**src/rtl/pipeline_hazard_ctrl.sv**
```systemverilog
// Hazard/stall/flush/freeze controller for a 5-stage in-order pipeline without forwarding.
// The enables and flushes are combinational. The state, the performance counters and the watchdog are registered.

module hazard_src_match (
  input  logic            [4:0] rs_addr,
  input  logic                  rs_used,
  input  logic [2:0]      [4:0] rd_addr,
  input  logic [2:0]            reg_write,
  output logic                  match
);
  logic [2:0] hit;

  genvar s;
  generate
    for (s = 0; s < 3; s++) begin : g_stage
      assign hit[s] = reg_write[s] && (rd_addr[s] == rs_addr);
    end
  endgenerate

  // x0 is hardwired to zero, so a "write" to it never creates a dependency.
  assign match = rs_used && (rs_addr != 5'd0) && (|hit);
endmodule

module pipeline_hazard_ctrl #(
  parameter int CNT_W = 16
) (
  input  logic             clk,
  input  logic             rst,
  input  logic [4:0]       Rs1_addr_ID,
  input  logic [4:0]       Rs2_addr_ID,
  input  logic             Rs1_used_ID,
  input  logic             Rs2_used_ID,
  input  logic [4:0]       Rd_addr_EX,
  input  logic [4:0]       Rd_addr_Mem,
  input  logic [4:0]       Rd_addr_WB,
  input  logic             RegWrite_EX,
  input  logic             RegWrite_Mem,
  input  logic             RegWrite_WB,
  input  logic             PCSrc,
  input  logic             MIO_ready,
  output logic             en_IF,
  output logic             en_IFID,
  output logic             en_IDEX,
  output logic             en_EXMem,
  output logic             en_MemWB,
  output logic             flush_IFID,
  output logic             flush_IDEX,
  output logic             flush_EXMem,
  output logic [1:0]       state_out,
  output logic [CNT_W-1:0] stall_cnt,
  output logic [CNT_W-1:0] flush_cnt,
  output logic [CNT_W-1:0] freeze_cnt,
  output logic             hazard_err
);
  typedef enum logic [1:0] {
    RUN    = 2'b00,
    STALL  = 2'b01,
    FLUSH  = 2'b10,
    FREEZE = 2'b11
  } cls_t;

  localparam logic [CNT_W-1:0] CNT_MAX = '1;

  cls_t state, state_nxt;
  logic [1:0] src_match;
  logic       hazard;
  logic [1:0] consec;

  logic [2:0][4:0] rd_addr;
  logic [2:0]      reg_write;
  logic [1:0][4:0] rs_addr;
  logic [1:0]      rs_used;

  assign rd_addr   = {Rd_addr_WB, Rd_addr_Mem, Rd_addr_EX};
  assign reg_write = {RegWrite_WB, RegWrite_Mem, RegWrite_EX};
  assign rs_addr   = {Rs2_addr_ID, Rs1_addr_ID};
  assign rs_used   = {Rs2_used_ID, Rs1_used_ID};

  genvar r;
  generate
    for (r = 0; r < 2; r++) begin : g_src
      hazard_src_match u_match (
        .rs_addr   (rs_addr[r]),
        .rs_used   (rs_used[r]),
        .rd_addr   (rd_addr),
        .reg_write (reg_write),
        .match     (src_match[r])
      );
    end
  endgenerate

  assign hazard = |src_match;

  // The state register holds the class of the previous cycle.
  always_ff @(posedge clk) begin
    if (!rst) state <= RUN;
    else      state <= state_nxt;
  end

  always_comb begin
    state_nxt   = RUN;
    en_IF       = 1'b1;
    en_IFID     = 1'b1;
    en_IDEX     = 1'b1;
    en_EXMem    = 1'b1;
    en_MemWB    = 1'b1;
    flush_IFID  = 1'b0;
    flush_IDEX  = 1'b0;
    flush_EXMem = 1'b0;
    if (!MIO_ready)   state_nxt = FREEZE;
    else if (PCSrc)   state_nxt = FLUSH;
    else if (hazard)  state_nxt = STALL;
    // While the block is in reset, leave every pipeline register free to apply its own reset.
    if (rst) begin
      case (state_nxt)
        FREEZE: begin
          en_IF    = 1'b0;
          en_IFID  = 1'b0;
          en_IDEX  = 1'b0;
          en_EXMem = 1'b0;
          en_MemWB = 1'b0;
        end
        FLUSH: begin
          flush_IFID  = 1'b1;
          flush_IDEX  = 1'b1;
          flush_EXMem = 1'b1;
        end
        STALL: begin
          en_IF      = 1'b0;
          en_IFID    = 1'b0;
          flush_IDEX = 1'b1;
        end
        default: ;
      endcase
    end
  end

  assign state_out = state;

  always_ff @(posedge clk) begin
    if (!rst) begin
      stall_cnt  <= '0;
      flush_cnt  <= '0;
      freeze_cnt <= '0;
    end else begin
      if (state_nxt == STALL  && stall_cnt  != CNT_MAX) stall_cnt  <= stall_cnt  + 1'b1;
      if (state_nxt == FLUSH  && flush_cnt  != CNT_MAX) flush_cnt  <= flush_cnt  + 1'b1;
      if (state_nxt == FREEZE && freeze_cnt != CNT_MAX) freeze_cnt <= freeze_cnt + 1'b1;
    end
  end

  // A freeze pauses the stall run rather than ending it.
  always_ff @(posedge clk) begin
    if (!rst) begin
      consec     <= 2'd0;
      hazard_err <= 1'b0;
    end else begin
      case (state_nxt)
        STALL: begin
          if (consec != 2'd3) consec <= consec + 2'd1;
          else                hazard_err <= 1'b1;
        end
        RUN, FLUSH: consec <= 2'd0;
        default: ;
      endcase
    end
  end
endmodule

```
**config.mk**
```make
export PLATFORM = asap7
export DESIGN_NAME = pipeline_hazard_ctrl
export DESIGN_NICKNAME = d
export VERILOG_FILES = /design/src/rtl/pipeline_hazard_ctrl.sv
export SDC_FILE = /design/constraint.sdc
export NUM_CORES = 1
export LEC_CHECK = 0
export ABC_AREA = 1
export BUFFER_PORTS_ARGS = -buffer_cell BUFx4_ASAP7_75t_R
export CORE_MARGIN = 0.75
export CORE_UTILIZATION = 45
export CORNER = TC
export DETAILED_ROUTE_END_ITERATION = 6
export PLACE_DENSITY_LB_ADDON = 0.08
export SYNTH_ARGS = -nofsm -noshare
export SYNTH_HDL_FRONTEND = slang
export SYNTH_HIERARCHICAL = 1
export SYNTH_MINIMUM_KEEP_SIZE = 0
export SYNTH_SLANG_ARGS = --single-unit
```
**constraint.sdc**
```tcl
# times in ps, capacitances in fF
create_clock -name clk -period 591 [get_ports clk]
set_input_delay 59.1 -clock clk [delete_from_list [all_inputs] [get_ports clk]]
set_output_delay 59.1 -clock clk [all_outputs]
set_load 1 [all_outputs]
```
==> results of run 1 <==
-- cells by family after synthesis --
logic type / Yosys count / synth area share (%)
AO/OA/AOI/OAI: 96 / 18.19
XOR/XNOR: 41 / 11.39
buffers and inverters: 91 / 8.319
flip-flops: 53 / 25.63
AND/OR/NAND/NOR: 230 / 36.47
-- placed cells by master, fill, tap and decap left out, types with 10 or more instances in the layout --
cell      instances
AOI21x1          41
OAI21x1          30
AND2x2           21
XNOR2x1          20
BUFx4            97
NAND2x1          76
AO21x1           11
DFFHQNx1         53
NOR2x1           93
NAND3x1          10
XOR2x2           19
INVx1            70
OA21x2           10
-- registers in the layout (all words and copies together) (netlist names) --
| signal | flops |
|---|---|
| freeze_cnt | 16 |
| hazard_err | 1 |
| flush_cnt | 16 |
| consec | 2 |
| stall_cnt | 16 |
| state_out | 2 |
-- through the flow --
stage	util (%)	total power, mW	cell area, um2	hold slack (ps)
3_3_place_gp	53.79	0.1583	70.49	59.30
2_1_floorplan	-	0.1438	60.29	56.27
5_1_grt	54.72	0.2310	71.70	36.29
3_5_place_dp	53.79	0.1586	70.49	60.28
6_report	54.72	0.2245	71.70	38.47
4_1_cts	54.61	0.2265	71.56	36.85
-- cell usage after synthesis, drive strengths merged, types with 4 or more instances --
cell / instances
OAI21: 30
OR4: 4
DFFHQN: 53
NOR2: 100
NAND3: 10
XOR2: 19
AOI211: 4
AND3: 7
BUF: 17
OA21: 10
AOI21: 41
AO21: 11
NAND2: 78
AND2: 23
NOR3: 6
INV: 74
XNOR2: 22
-- final timing paths --
check	start	to	slack, ps	cells past startpoint
hold / removal	MIO_ready	freeze_cnt[15]	38	3
setup / recovery	Rs2_addr_ID[1]	en_IFID	227	12
hold reg to reg	stall_cnt[15]	stall_cnt[15]	59	1
setup reg to reg	stall_cnt[4]	stall_cnt[10]	253	7
-- metal layers --
metal	vias to the layer above	global-route usage [%]	part of all wire (%)
M7	-	0	0
M6	0	0	0
M5	0	2.448	3.7
M4	53	3.520	7.7
M3	158	16.16	47
M2	2173	18.05	41
M1	1711	-	-
-- area by class of cell --
type | instances | area share [%]
Clock buffer | 7 | 1.484
Tap cell | 84 | 3.416
Inverter | 74 | 4.595
Multi-Input combinational cell | 367 | 55.53
Timing Repair Buffer | 94 | 13.42
Sequential cell | 53 | 21.55
-- critical path: stages --
cell,delay [ps]
BUFx4,27
XNOR2x1,24
NAND3x1,22
NOR2x1,14
NOR2x1,13
AOI21x1,12
NOR2x1,17
NOR2x2,23
INVx2,20
NAND2x1,12
NAND2x1,21
BUFx4,36
-- power breakdown --
| group | total [mW] | internal (mW) | switching [mW] |
|---|---|---|---|
| Sequential | 0.109 | 0.108 | 0.00193 |
| Combinational | 0.0442 | 0.0217 | 0.0225 |
| Clock | 0.0708 | 0.0354 | 0.0354 |
==> flow_results.org, run 1 <==
** Synth
- The biggest area contributor in the post-synthesis netlist is DFFHQNx1.
- By area the synthesized netlist is led by DFFHQNx1 26%, NOR2x1 13%, NAND2x1 11%, AOI21x1 7.9%, XNOR2x1 5.8%.
- Unique masters post-synth :: 29
- The cell count after synthesis came out at 511.
- Sequential fraction of the synthesis area :: 25.63%
- Number of warning messages in the yosys log :: 34
- Number of synthesized register bits :: 53
- Among all flip-flop cells after synthesis, the most frequent one is DFFHQNx1.
- Post-Synthesis Net Count :: ~550
- Post-synthesis cell area :: around 60 um2
- Mean area per synthesized cell :: about 0.12 um2
- The synthesized design devotes to its leading area cell type between 20% and 30% of total area.
- Synth async-reset ratio :: 0%

** Critical path
- Crit start category :: primary input
- STA puts the critical path data arrival time at just over 300 ps.
- Of all nets on the critical path, the largest fanout is 6.
- Critical path class :: primary input to output port
- For the worst setup path, the data required time is approximately 530 ps.
- Type of destination of the critical path :: output port

** Floorplan
- In this run the standard cell core region covers between 100 and 150 um2.
- Die Span Y :: between 10 and 15 um
- Die area :: between 150 and 200 um2
- The initial utilization of the core area, before any placement, comes to between 40% and 50%.
- Floorplan die width :: roughly 13 um
- For this design the top-level I/O count stands at 93.
- After floorplanning, the core was divided into 42 placement rows.

** STA
- Minimum clock period after layout :: 363.9 ps
- Setup repair after global routing missed its margin :: no
- After layout, the worst setup slack is about 230 ps.
- In the final timing run, aggregate negative setup slack is 0 ps.
- Max Clk Rate :: around 2.7 GHz
- Worst relative slew slack :: between 50% and 60%
- At the pin with the least slew margin, the transition time is around 150 ps.
- The number of max-slew violations in the final report came to 0.
- Final period utilization :: 61.57%
- Setup violations remaining at the end of the flow were counted as 0.
- For the final database, setup skew stands at 4.652 ps.
- The final-report hold violation count is 0.

** CTS
- The clock drives 53 sinks.
- Hold-fix buffers at CTS :: 0
- Source-to-sink clock delay at the later pin of the worst-skew pair :: just over 60 ps
- TritonCTS built the clock tree.
- The clock passes through at most 2 buffers.
- TritonCTS buffer count :: 5
- In this run the post-CTS setup repair buffer count came out at 0.
- In this run, post-CTS repair resized a total of 0 instances.
- Buffer cell driving the clock tree root :: BUFx4
- Clock-pin slew was measured on the worst setup and hold paths at approximately 30 ps.
- CTS H-Tree Depth :: 2

** Route
- After detailed routing, the average wire length per cell comes to between 1.5 and 2 um.
- Once detail routing completed, the nets flagged for antenna violations numbered 0.
- M4 wire length :: roughly 84 um
- In the routed design, unresolved DRC markers number 0.
- Drt first pass iters :: 3
- After detailed routing, the total wire length is between 1 and 1.5 mm.
- In the final routing, the length of wire on M2 measures around 440 um.
- After detailed routing, the number of vias per cell comes to around 6.0.
- M3 wire length :: 514 um
- For this block, the via count after detailed routing is between 4000 and 5000.
- Initial drt markers :: 73

** Global routing
- The first global-routing pass estimated 1.786 mm of wire.
- Pin count of the biggest net entering global routing :: 32
- Global router's overall resource usage :: about 8%
- Total global routing overflow :: 0
- The via count of the first global-routing pass came to about 4000.

** Place
- DP Cell Count :: ~670
- Final weighted congestion of routability-driven global placement :: approximately 0.5
- Placement-stage worst setup slack :: about 200 ps
- Number of I/O port buffers :: between 90 and 100
- HPWL after DPL :: ~900 um

** Flow run
- Max-cap violations in this run came to 0.

** Layout
- Registers take about 15 um2.
- The area growth from synthesis to layout is 18.94%.
- Filler Cell Count :: 770
- After the last flow step, the layout net total stands at between 600 and 700.
- The post-route netlist has around 28% of its cells at a drive strength greater than 1.
- Excluding fillers, the count of instances in the completed layout stands at 679.
- The multi-input combinational cells in the finished layout cover a total of 39.82 um2.
- The repair_antennas step left the layout with diodes totalling 0.

** Pwr
- In this run the power density over the cells is between 3000 and 4000 mW/mm2.
- Worst IR drop on VDD :: ~1200 uV
- Static Leak :: roughly 64 nW

** Hold path
- The tightest min-delay check is of the primary input to flop type.

** Outcome
- Status :: complete, no violations
Power figures use the tool's default switching activity.
==> run 2, diff against run 1 <==
--- a/config.mk
+++ b/config.mk
@@ -5,7 +5,7 @@
 export SDC_FILE = /design/constraint.sdc
 export NUM_CORES = 1
 export LEC_CHECK = 0
-export ABC_AREA = 1
+export ABC_AREA = 0
 export BUFFER_PORTS_ARGS = -buffer_cell BUFx4_ASAP7_75t_R
 export CORE_MARGIN = 0.75
 export CORE_UTILIZATION = 45
==> constraint.sdc (replaced) <==
# times in ps, capacitances in fF
create_clock -name clk -period 330 [get_ports clk]
set_input_delay 33 -clock clk [delete_from_list [all_inputs] [get_ports clk]]
set_output_delay 33 -clock clk [all_outputs]
set_load 1 [all_outputs]
==> run 2 against run 1 <==
Highest routed layer unchanged. Synthesized area shrank 26%. Power up 59%. Largest cell class unchanged. Die area decreased by 23%. Design area shrank 20%. Setup slack got worse by 220 ps. Critical path type unchanged. Via count fell by 18%.
==> flow_results.org, run 2 <==
** Layout
- Commonest cells after routing, fill and taps aside: 91 x BUFx4, 55 x INVx1, 53 x DFFHQNx1 (was 97 x BUFx4, 93 x NOR2x1, 76 x NAND2x1).
- The share of layout cells above drive strength 1 came to 47.25% (was 28.40%).
- Multi-input logic area :: 25.86 um2 (was 39.82 um2)
- Largest registers: flush_cnt: 16 flops, freeze_cnt: 16 flops, stall_cnt: 16 flops (unchanged).
- The footprint of the flip-flops and latches is 15.45 um2 (unchanged).
- The antenna cell count is 0 (unchanged).
- The relative area change from synthesis to final layout was 28.63% (was 18.94%).
- Filler Cell Count :: 542 (was 770)
- The leading cell type in the layout, fill and taps excluded is BUFx4 (unchanged).
- The net count of the finished layout was 488 (was 629).
- Layout Utilization :: 59.62% (was 54.72%)

** CTS
- The number of clock sinks seen by CTS came to 53 (unchanged).
- Hold-fix buffers at CTS :: 0 (unchanged)
- CTS H-Tree Depth :: 2 (unchanged)
- The worst-skew pair later-pin latency is 58 ps (was 61 ps).
- The CTS tree was done (unchanged).
- TritonCTS buffer count :: 5 (unchanged)
- Maximum clock path buffer count :: 2 (unchanged)
- Buffer cell driving the clock tree root :: BUFx2 (was BUFx4)
- The clock-pin slew on the worst setup and hold paths was 45 ps (was 30 ps).

** Synth
- Number of synthesized register bits :: 53 (unchanged)
- Mean area per synthesized cell :: 0.1268 um2 (was 0.1180 um2)
- The most numerous cell in the Yosys netlist was INVx1 (was NOR2x1).
- The fraction of registers with async set or reset after synthesis came to 0% (unchanged).
- Post-Synthesis Net Count :: 387 (was 545)
- The count of cell types in the netlist is 26 (was 29).
- Share of the synthesized area in the top cell type :: 34.53% (was 25.63%)
- Synth area leaders: DFFHQNx1 35%, XNOR2x2 15%, INVx1 5.4%, AND2x2 4.1%, OA211x2 3.9% (was DFFHQNx1 26%, NOR2x1 13%, NAND2x1 11%, AOI21x1 7.9%, XNOR2x1 5.8%).
- Sequential fraction of the synthesis area :: 34.53% (was 25.63%)
- The flip-flop cell with the highest count after synthesis is DFFHQNx1 (unchanged).
- The cell type with the largest total area after synthesis is DFFHQNx1 (unchanged).
- The adder and majority cell fraction of the synthesized area came to 0% (unchanged).
- Post-synth top cells: 55 x INVx1, 53 x DFFHQNx1, 41 x XNOR2x2, 21 x AND2x2, 19 x OR3x1 (was 93 x NOR2x1, 76 x NAND2x1, 70 x INVx1, 53 x DFFHQNx1, 41 x AOI21x1).
- Post-synthesis cell area :: 44.76 um2 (was 60.29 um2)
- Number of warning messages in the yosys log :: 34 (unchanged)
- The dominant combinational cell family by area after synthesis was simple AND/OR/NAND/NOR gates (unchanged).
- The number of instances in the synthesized netlist was 353 (was 511).
- The basic-gate share of the synthesized area counting and, or, nand and nor cells came to 28.60% (was 36.47%).
- Area share of xor/xnor cells in the synthesized design :: 16.25% (was 11.39%)
- Fraction of the mapped netlist area in compound gates :: 12.80% (was 18.19%)

** Critical path
- The number of cell instances on the worst register-to-register path is 5 (was 7).
- Delay contributed by the slowest stage of the critical path :: 38 ps (was 36 ps)
- The type of element capturing the critical path is an output port (unchanged).
- Slowest CP cell :: OR3x1 (was BUFx4)
- The most repeated library cell on the critical path was BUFx4 (was NOR2x1).
- Crit start category :: primary input (unchanged)
- The category of the critical setup timing path is primary input to output port (unchanged).
- Maximum fanout count along the critical path :: 4 (was 6)
- Origin of the critical flop-to-flop path :: flush_cnt[2] (was stall_cnt[4])
- Worst path required time :: 297 ps (was 532 ps)
- The endpoint arrival time on the critical path came to 289 ps (was 305 ps).
- Cells traversed along the worst timing path :: BUFx4 > XNOR2x2 > AND4x1 > AND3x1 > OA211x2 > NOR2x2 > OR3x1 > AO21x1 > BUFx4 (was BUFx4 > XNOR2x1 > NAND3x1 > NOR2x1 > NOR2x1 > AOI21x1 > NOR2x1 > NOR2x2 > INVx2 > NAND2x1 > NAND2x1 > BUFx4)
- R2r setup slk :: 15 ps (was 253 ps)
- Reg-to-reg endpoint :: flush_cnt[15] (was stall_cnt[10])

** Global routing
- Vias in the first global route :: 3354 (was 4046)
- The total global routing overflow came to 0 (unchanged).
- The overall routing resource usage is 8.029% (was 8.236%).
- The maximum number of pins on one net before global-route repair is 46 (was 32).
- The first-pass GRT wire length is 1.442 mm (was 1.786 mm).

** Route
- Routed via count divided by cell count :: 6.368 (was 6.031)
- Initial drt markers :: 36 (was 73)
- The sum of routed wire length over all layers was 860 um (was 1.084 mm).
- The total iterations of the first detailed-routing run is 3 (unchanged).
- Average routed wire per standard cell :: 1.632 um (was 1.596 um)
- DR vias :: 3356 (was 4095)
- DRC viols :: 0 (unchanged)
- The number of antenna-violating nets in the routed design is 0 (unchanged).

** STA
- Setup repair after global routing missed its margin :: no (unchanged)
- Final period utilization :: a little under 100%
- Minimum clock period after layout :: 322.4 ps
- The largest clock skew in the final design came to 6.378 ps (was 4.652 ps).
- Number of max-slew violations in the final report :: 0 (unchanged)
- Derived from the worst setup path, the maximum achievable clock frequency is approximately 3.1 GHz.
- Final-report setup violation count :: 0 (unchanged)
- The normalized max-slew margin came to 61.35% (was 54.18%).
- The final-report hold violation count is 0 (unchanged).
- The accumulated negative setup slack was 0 ps (unchanged).
- The pin slew with the least headroom to its limit is 123.7 ps (was 146.6 ps).

** Floorplan
- The top-level port count was 93 (unchanged).
- Die area :: 131.6 um2 (was 170.9 um2)
- Number of placement rows :: 36 (was 42)
- The core outline area came to 96.58 um2 (was 131.0 um2).
- Floorplan die width :: 11.47 um (was 13.07 um)
- Die Span Y :: 11.47 um (was 13.07 um)
- Initial Util :: 46.35% (was 46.01%)

** Pwr
- The leakage power is 60.02 nW (was 64.20 nW).
- Pwr/cell area :: 6207 mW/mm2 (was 3131 mW/mm2)
- The maximum VDD drop is 2150 uV (was 1187 uV).
- Total Power Consumption :: 0.3574 mW (was 0.2245 mW)

** Hold path
- Source of the worst hold timing path :: PCSrc (was MIO_ready)
- The worst hold path stage count was 2 (was 3).
- Class of the worst hold path :: primary input to flop (unchanged)
- The terminating pin of the worst hold path is state_out[1] (was freeze_cnt[15]).

** Outcome
- Status :: complete, no violations (unchanged)

** Flow run
- The count of max-cap constraint violations came to 0 (unchanged).

** Place
- Number of I/O port buffers :: 92 (unchanged)
- The global placement routability congestion is 0.5155 (was 0.5097).
- The placed wire-length estimate was 684.8 um (was 875.4 um).
[run 2: cell count changes after synthesis, sizes merged, moves of 18 or more]
cell	previous run	this run
INV	74	55
XOR2	19	0
OR3	1	19
OAI21	30	11
XNOR2	22	45
AOI21	41	8
NAND2	78	14
NOR2	100	11
[run 2: routing by layer]
layer  vias to the layer above  global-route usage, %  routed length (um)
M1                        1381                      -                   -
M2                        1754                  18.37                 356
M3                         166                  15.74                 403
M4                          55                  2.376                  59
M5                           0                  2.620                  39
M6                           0                      0                   0
M7                           -                      0                   0
[run 2: cells by family after synthesis]
family          after synthesis
buf+inv                      69
compound gates               51
flops                        53
simple gates                135
xor+xnor                     45
[run 2: area by class of cell]
class	count	area share, %
Clock buffer	8	1.646
Multi-Input combinational cell	231	44.92
Timing Repair Buffer	108	18.76
Sequential cell	53	26.84
Tap cell	72	3.646
Inverter	55	4.178
[run 2: through the flow]
step / hold WS [ps] / setup slack, ps / instance area [um2] / instances
2_1_floorplan: 43.68 / -3.421 / 44.78 / 353
3_5_place_dp: 53.95 / -44.72 / 56.56 / 519
3_3_place_gp: 53.64 / -39.48 / 56.56 / 519
5_1_grt: 3.372 / 0.3740 / 57.58 / 527
6_report: 6.367 / 7.632 / 57.58 / 527
4_1_cts: 4.366 / 4.953 / 57.52 / 527
[run 2: how the worst max path moves through the flow]
stage / start / endpoint / slack [ps]
after detailed placement: Rs2_addr_ID[0] / stall_cnt[13] / -45
after global routing: Rs1_addr_ID[0] / flush_IDEX / 0.4
after CTS: Rs2_addr_ID[0] / flush_IDEX / 5
after floorplan: Rs2_addr_ID[0] / stall_cnt[13] / -3
after global placement: Rs2_addr_ID[0] / stall_cnt[13] / -39
final: Rs2_addr_ID[0] / en_IFID / 8
[run 2: what timing repair did]
item / CTS / global route
pin swaps: 2 / 4
setup buffers: 1 / 0
setup endpoints to repair: 3 / 3
resized for setup: 1 / 1
[run 2: where the power goes]
part | switching (mW) | internal [mW] | total, mW
logic | 0.0211 | 0.0341 | 0.0553
clock network | 0.0594 | 0.0514 | 0.111
registers | 0.00125 | 0.190 | 0.191
total | 0.0818 | 0.276 | 0.357
[run 2: worst max-delay path: cells and delay by family]
kind,cells,cell delay (ps)
simple gates,4,106
compound gates,2,61
xor+xnor,1,30
buf+inv,2,57
==> run 3, diff against run 2 <==
--- a/config.mk
+++ b/config.mk
@@ -11,7 +11,8 @@
 export CORE_UTILIZATION = 45
 export CORNER = TC
 export DETAILED_ROUTE_END_ITERATION = 6
-export PLACE_DENSITY_LB_ADDON = 0.08
+export PLACE_DENSITY = 0.77
+export REMOVE_ABC_BUFFERS = 1
 export SYNTH_ARGS = -nofsm -noshare
 export SYNTH_HDL_FRONTEND = slang
 export SYNTH_HIERARCHICAL = 1
==> constraint.sdc (replaced) <==
# times in ps, capacitances in fF
create_clock -name clk -period 340 [get_ports clk]
set_input_delay 34 -clock clk [delete_from_list [all_inputs] [get_ports clk]]
set_output_delay 34 -clock clk [all_outputs]
set_load 1 [all_outputs]
==> run 3 against run 2 <==
Power fell by 2.2%. Setup slack worse by 1.1 ps. Highest routed layer unchanged. Combinational power down 2%.
==> flow_results.org, run 3 (synthesized netlist as in run 2, its figures left out) <==
** Pwr
- The design internal power came to 0.2687 mW (was 0.2755 mW).
- Static Leak :: 60.54 nW (was 60.02 nW)
- Sw Pwr :: 0.08068 mW (was 0.08181 mW)
- Sequential power share :: 53.1% (was 53.5%)
- The clock network fraction of total power was 31.4% (was 31.0%).
- Pwr/cell area :: 6042 mW/mm2 (was 6207 mW/mm2)
- Portion of total power attributed to combinational logic :: 15.5% (about the same)
- Switching share of total power :: 23.09% (was 22.89%)
- Worst IR drop on VDD :: 2073 uV (was 2150 uV)

** CTS
- Buffer cell driving the clock tree root :: BUFx2 (unchanged)
- The number of clock sinks seen by CTS was 53 (unchanged).
- Maximum clock path buffer count :: 2 (unchanged)
- CTS H-Tree Depth :: 2 (unchanged)
- The number of clock buffers inserted by TritonCTS came to 5 (unchanged).
- The clock-pin slew on the worst setup and hold paths was 49 ps (was 45 ps).
- The number of hold buffers added after cts is 0 (unchanged).
- Clock tree from TritonCTS :: done (unchanged)
- Source-to-sink clock delay at the later pin of the worst-skew pair :: 59 ps (was 58 ps)

** Layout
- The relative area change from synthesis to final layout came to 29.22% (was 28.63%).
- Final Non-Filler Cells :: 530 (was 527)
- Sequential cell area :: 15.45 um2 (unchanged)
- Multi-input logic area :: 25.81 um2 (was 25.86 um2)
- Nets@finish :: 491 (was 488)
- The share of layout cells above drive strength 1 was 47.38% (was 47.25%).
- Antenna diode instance count :: 0 (unchanged)
- Commonest cells after routing, fill and taps aside: 90 x BUFx4, 55 x INVx1, 53 x DFFHQNx1 (was 91 x BUFx4, 55 x INVx1, 53 x DFFHQNx1).
- The number of filler cells placed in the layout is 524 (was 542).
- Most frequent standard cell in the layout excluding fill and tap cells :: BUFx4 (unchanged)
- Design Area, Final :: 57.84 um2 (was 57.58 um2)
- Largest registers: flush_cnt: 16 flops, freeze_cnt: 16 flops, stall_cnt: 16 flops (unchanged).

** Critical path
- The critical path launch point type is a primary input (unchanged).
- The number of cell instances on the worst register-to-register path is 5 (unchanged).
- The endpoint arrival time on the critical path came to 299 ps (was 289 ps).
- The category of the critical setup timing path is primary input to output port (unchanged).
- Type of destination of the critical path :: output port (unchanged)
- The maximum fanout along the worst path is 4 (unchanged).
- Launching instance or port of the critical path :: Rs1_addr_ID[2] (was Rs2_addr_ID[0])
- The register-to-register path setup slack came to 13 ps (was 15 ps).
- The required arrival time at the worst endpoint was 306 ps (was 297 ps).
- Origin of the critical flop-to-flop path :: flush_cnt[2] (unchanged)
- The end point of the critical path is en_IF (was en_IFID).
- Reg-to-reg endpoint :: flush_cnt[15] (unchanged)

** Floorplan
- The core outline area is 96.58 um2 (unchanged).
- Number of placement rows :: 36 (unchanged)
- The vertical die dimension was 11.47 um (unchanged).
- Floorplan die width :: 11.47 um (unchanged)
- The full die area is 131.6 um2 (unchanged).
- I/O Pins :: 93 (unchanged)
- The initial core utilization was 46.35% (unchanged).

** Global routing
- Total global routing overflow :: 0 (unchanged)
- Pin count of the biggest net entering global routing :: 28 (was 46)
- First-pass GRT wire length :: 1.469 mm (was 1.442 mm)
- Vias in the first global route :: 3350 (was 3354)
- Global router's overall resource usage :: 8.125% (was 8.029%)

** STA
- The number of max-slew violations in the final report was 0 (unchanged).
- Dividing the final minimum period by the clock period gives 98.07%.
- Worst hold-check slack :: 5.513 ps (was 6.367 ps)
- The number of setup violations in the final report is 0 (unchanged).
- The smallest clock period supported by the final layout is computed as roughly 330 ps.
- Worst relative slew slack :: 66.04% (was 61.35%)
- The accumulated negative setup slack is 0 ps (unchanged).
- Maximum clock skew at final layout :: 6.608 ps (was 6.378 ps)
- Actual slew at the worst max-slew pin :: 108.7 ps (was 123.7 ps)
- The final-report hold violation count is 0 (unchanged).
- Max Clk Rate :: about 3.0 GHz
- Setup repair after global routing missed its margin :: yes (was no)

** Route
- The via density per instance was 6.189 (was 6.368).
- The sum of routed wire length over all layers was 859 um (was 860 um).
- DRC viols :: 0 (unchanged)
- The number of antenna-violating nets in the routed design is 0 (unchanged).
- Drt first pass iters :: 3 (unchanged)
- Initial drt markers :: 71 (was 36)
- Average routed wire per standard cell :: 1.621 um (was 1.632 um)
- The total via count in the routed design was 3280 (was 3356).

** Place
- DP Cell Count :: 519 (unchanged)
- HPWL after DPL :: 706.6 um (was 684.8 um)
- Number of I/O port buffers :: 92 (unchanged)
- Final weighted congestion of routability-driven global placement :: 0.5375 (was 0.5155)
- The placement-stage cell area is 56.56 um2 (unchanged).

** Flow run
- Max-cap violation count :: 0 (unchanged)

** Hold path
- The class of the worst hold path was primary input to flop (unchanged).

** Outcome
- Status :: complete, no violations (unchanged)
-- run 3: cell types whose count changed in the layout (fill, tap and decap cells not counted) --
cell	previous run	this run
BUFx3	16	19
NOR2x2	1	0
INVx3	0	1
NOR2x1	10	11
BUFx4f	1	3
BUFx2	7	5
BUFx4	91	90
-- run 3: worst min-delay path by stage --
stage	endpoint	depth (start not counted)	start
6_report	state_out[1]	2	PCSrc
5_1_grt	state_out[1]	2	PCSrc
4_1_cts	state_out[1]	2	PCSrc
3_5_place_dp	hazard_err	1	hazard_err
3_3_place_gp	hazard_err	1	hazard_err
2_1_floorplan	freeze_cnt[8]	2	rst
-- run 3: final cells by class --
type                            count  share of cell area (%)
Clock buffer                        7                   1.588
Tap cell                           72                   3.630
Timing Repair Buffer              111                   19.16
Clock inverter                      1                  0.1260
Inverter                           55                   4.159
Sequential cell                    53                   26.72
Multi-Input combinational cell    231                   44.62
-- run 3: metal layers --
metal / routed length [um] / GRT usage (%)
M7: 0 / 0
M6: 0 / 0
M5: 30 / 2.402
M4: 81 / 2.737
M3: 404 / 16.31
M2: 343 / 18.05
-- run 3: per-stage QoR --
step	utilization (%)	worst slack (ps)	total power, mW
global route	59.89	-0.8273	0.3585
global placement	58.56	-34.44	0.2477
finish	59.89	6.556	0.3495
detailed placement	58.56	-38.53	0.2483
CTS	59.68	2.542	0.3517
floorplan	-	-1.476	0.2211
-- run 3: timing repair --
action,4_1_cts,5_1_grt
gates resized for setup,0,2
cloned,0,0
pin swaps,1,8
setup buffers,1,2
endpoints found under the hold margin,0,0
endpoints found under the setup margin,3,3
-- run 3: power groups by stage --
stage	Sequential [mW]	Combinational, mW	Clock, mW
global placement	0.194	0.0535	0
detailed placement	0.194	0.0540	0
floorplan	0.194	0.0269	0
CTS	0.186	0.0542	0.112
global route	0.186	0.0568	0.116
finish	0.186	0.0543	0.110
-- run 3: critical path, cell delays in order --
cell     delay, ps
BUFx4           27
XNOR2x2         30
AND4x1          30
AO22x1          22
OA211x2         26
NOR2x1          12
BUFx3           21
OR3x1           36
AO21x1          30
BUFx4           30
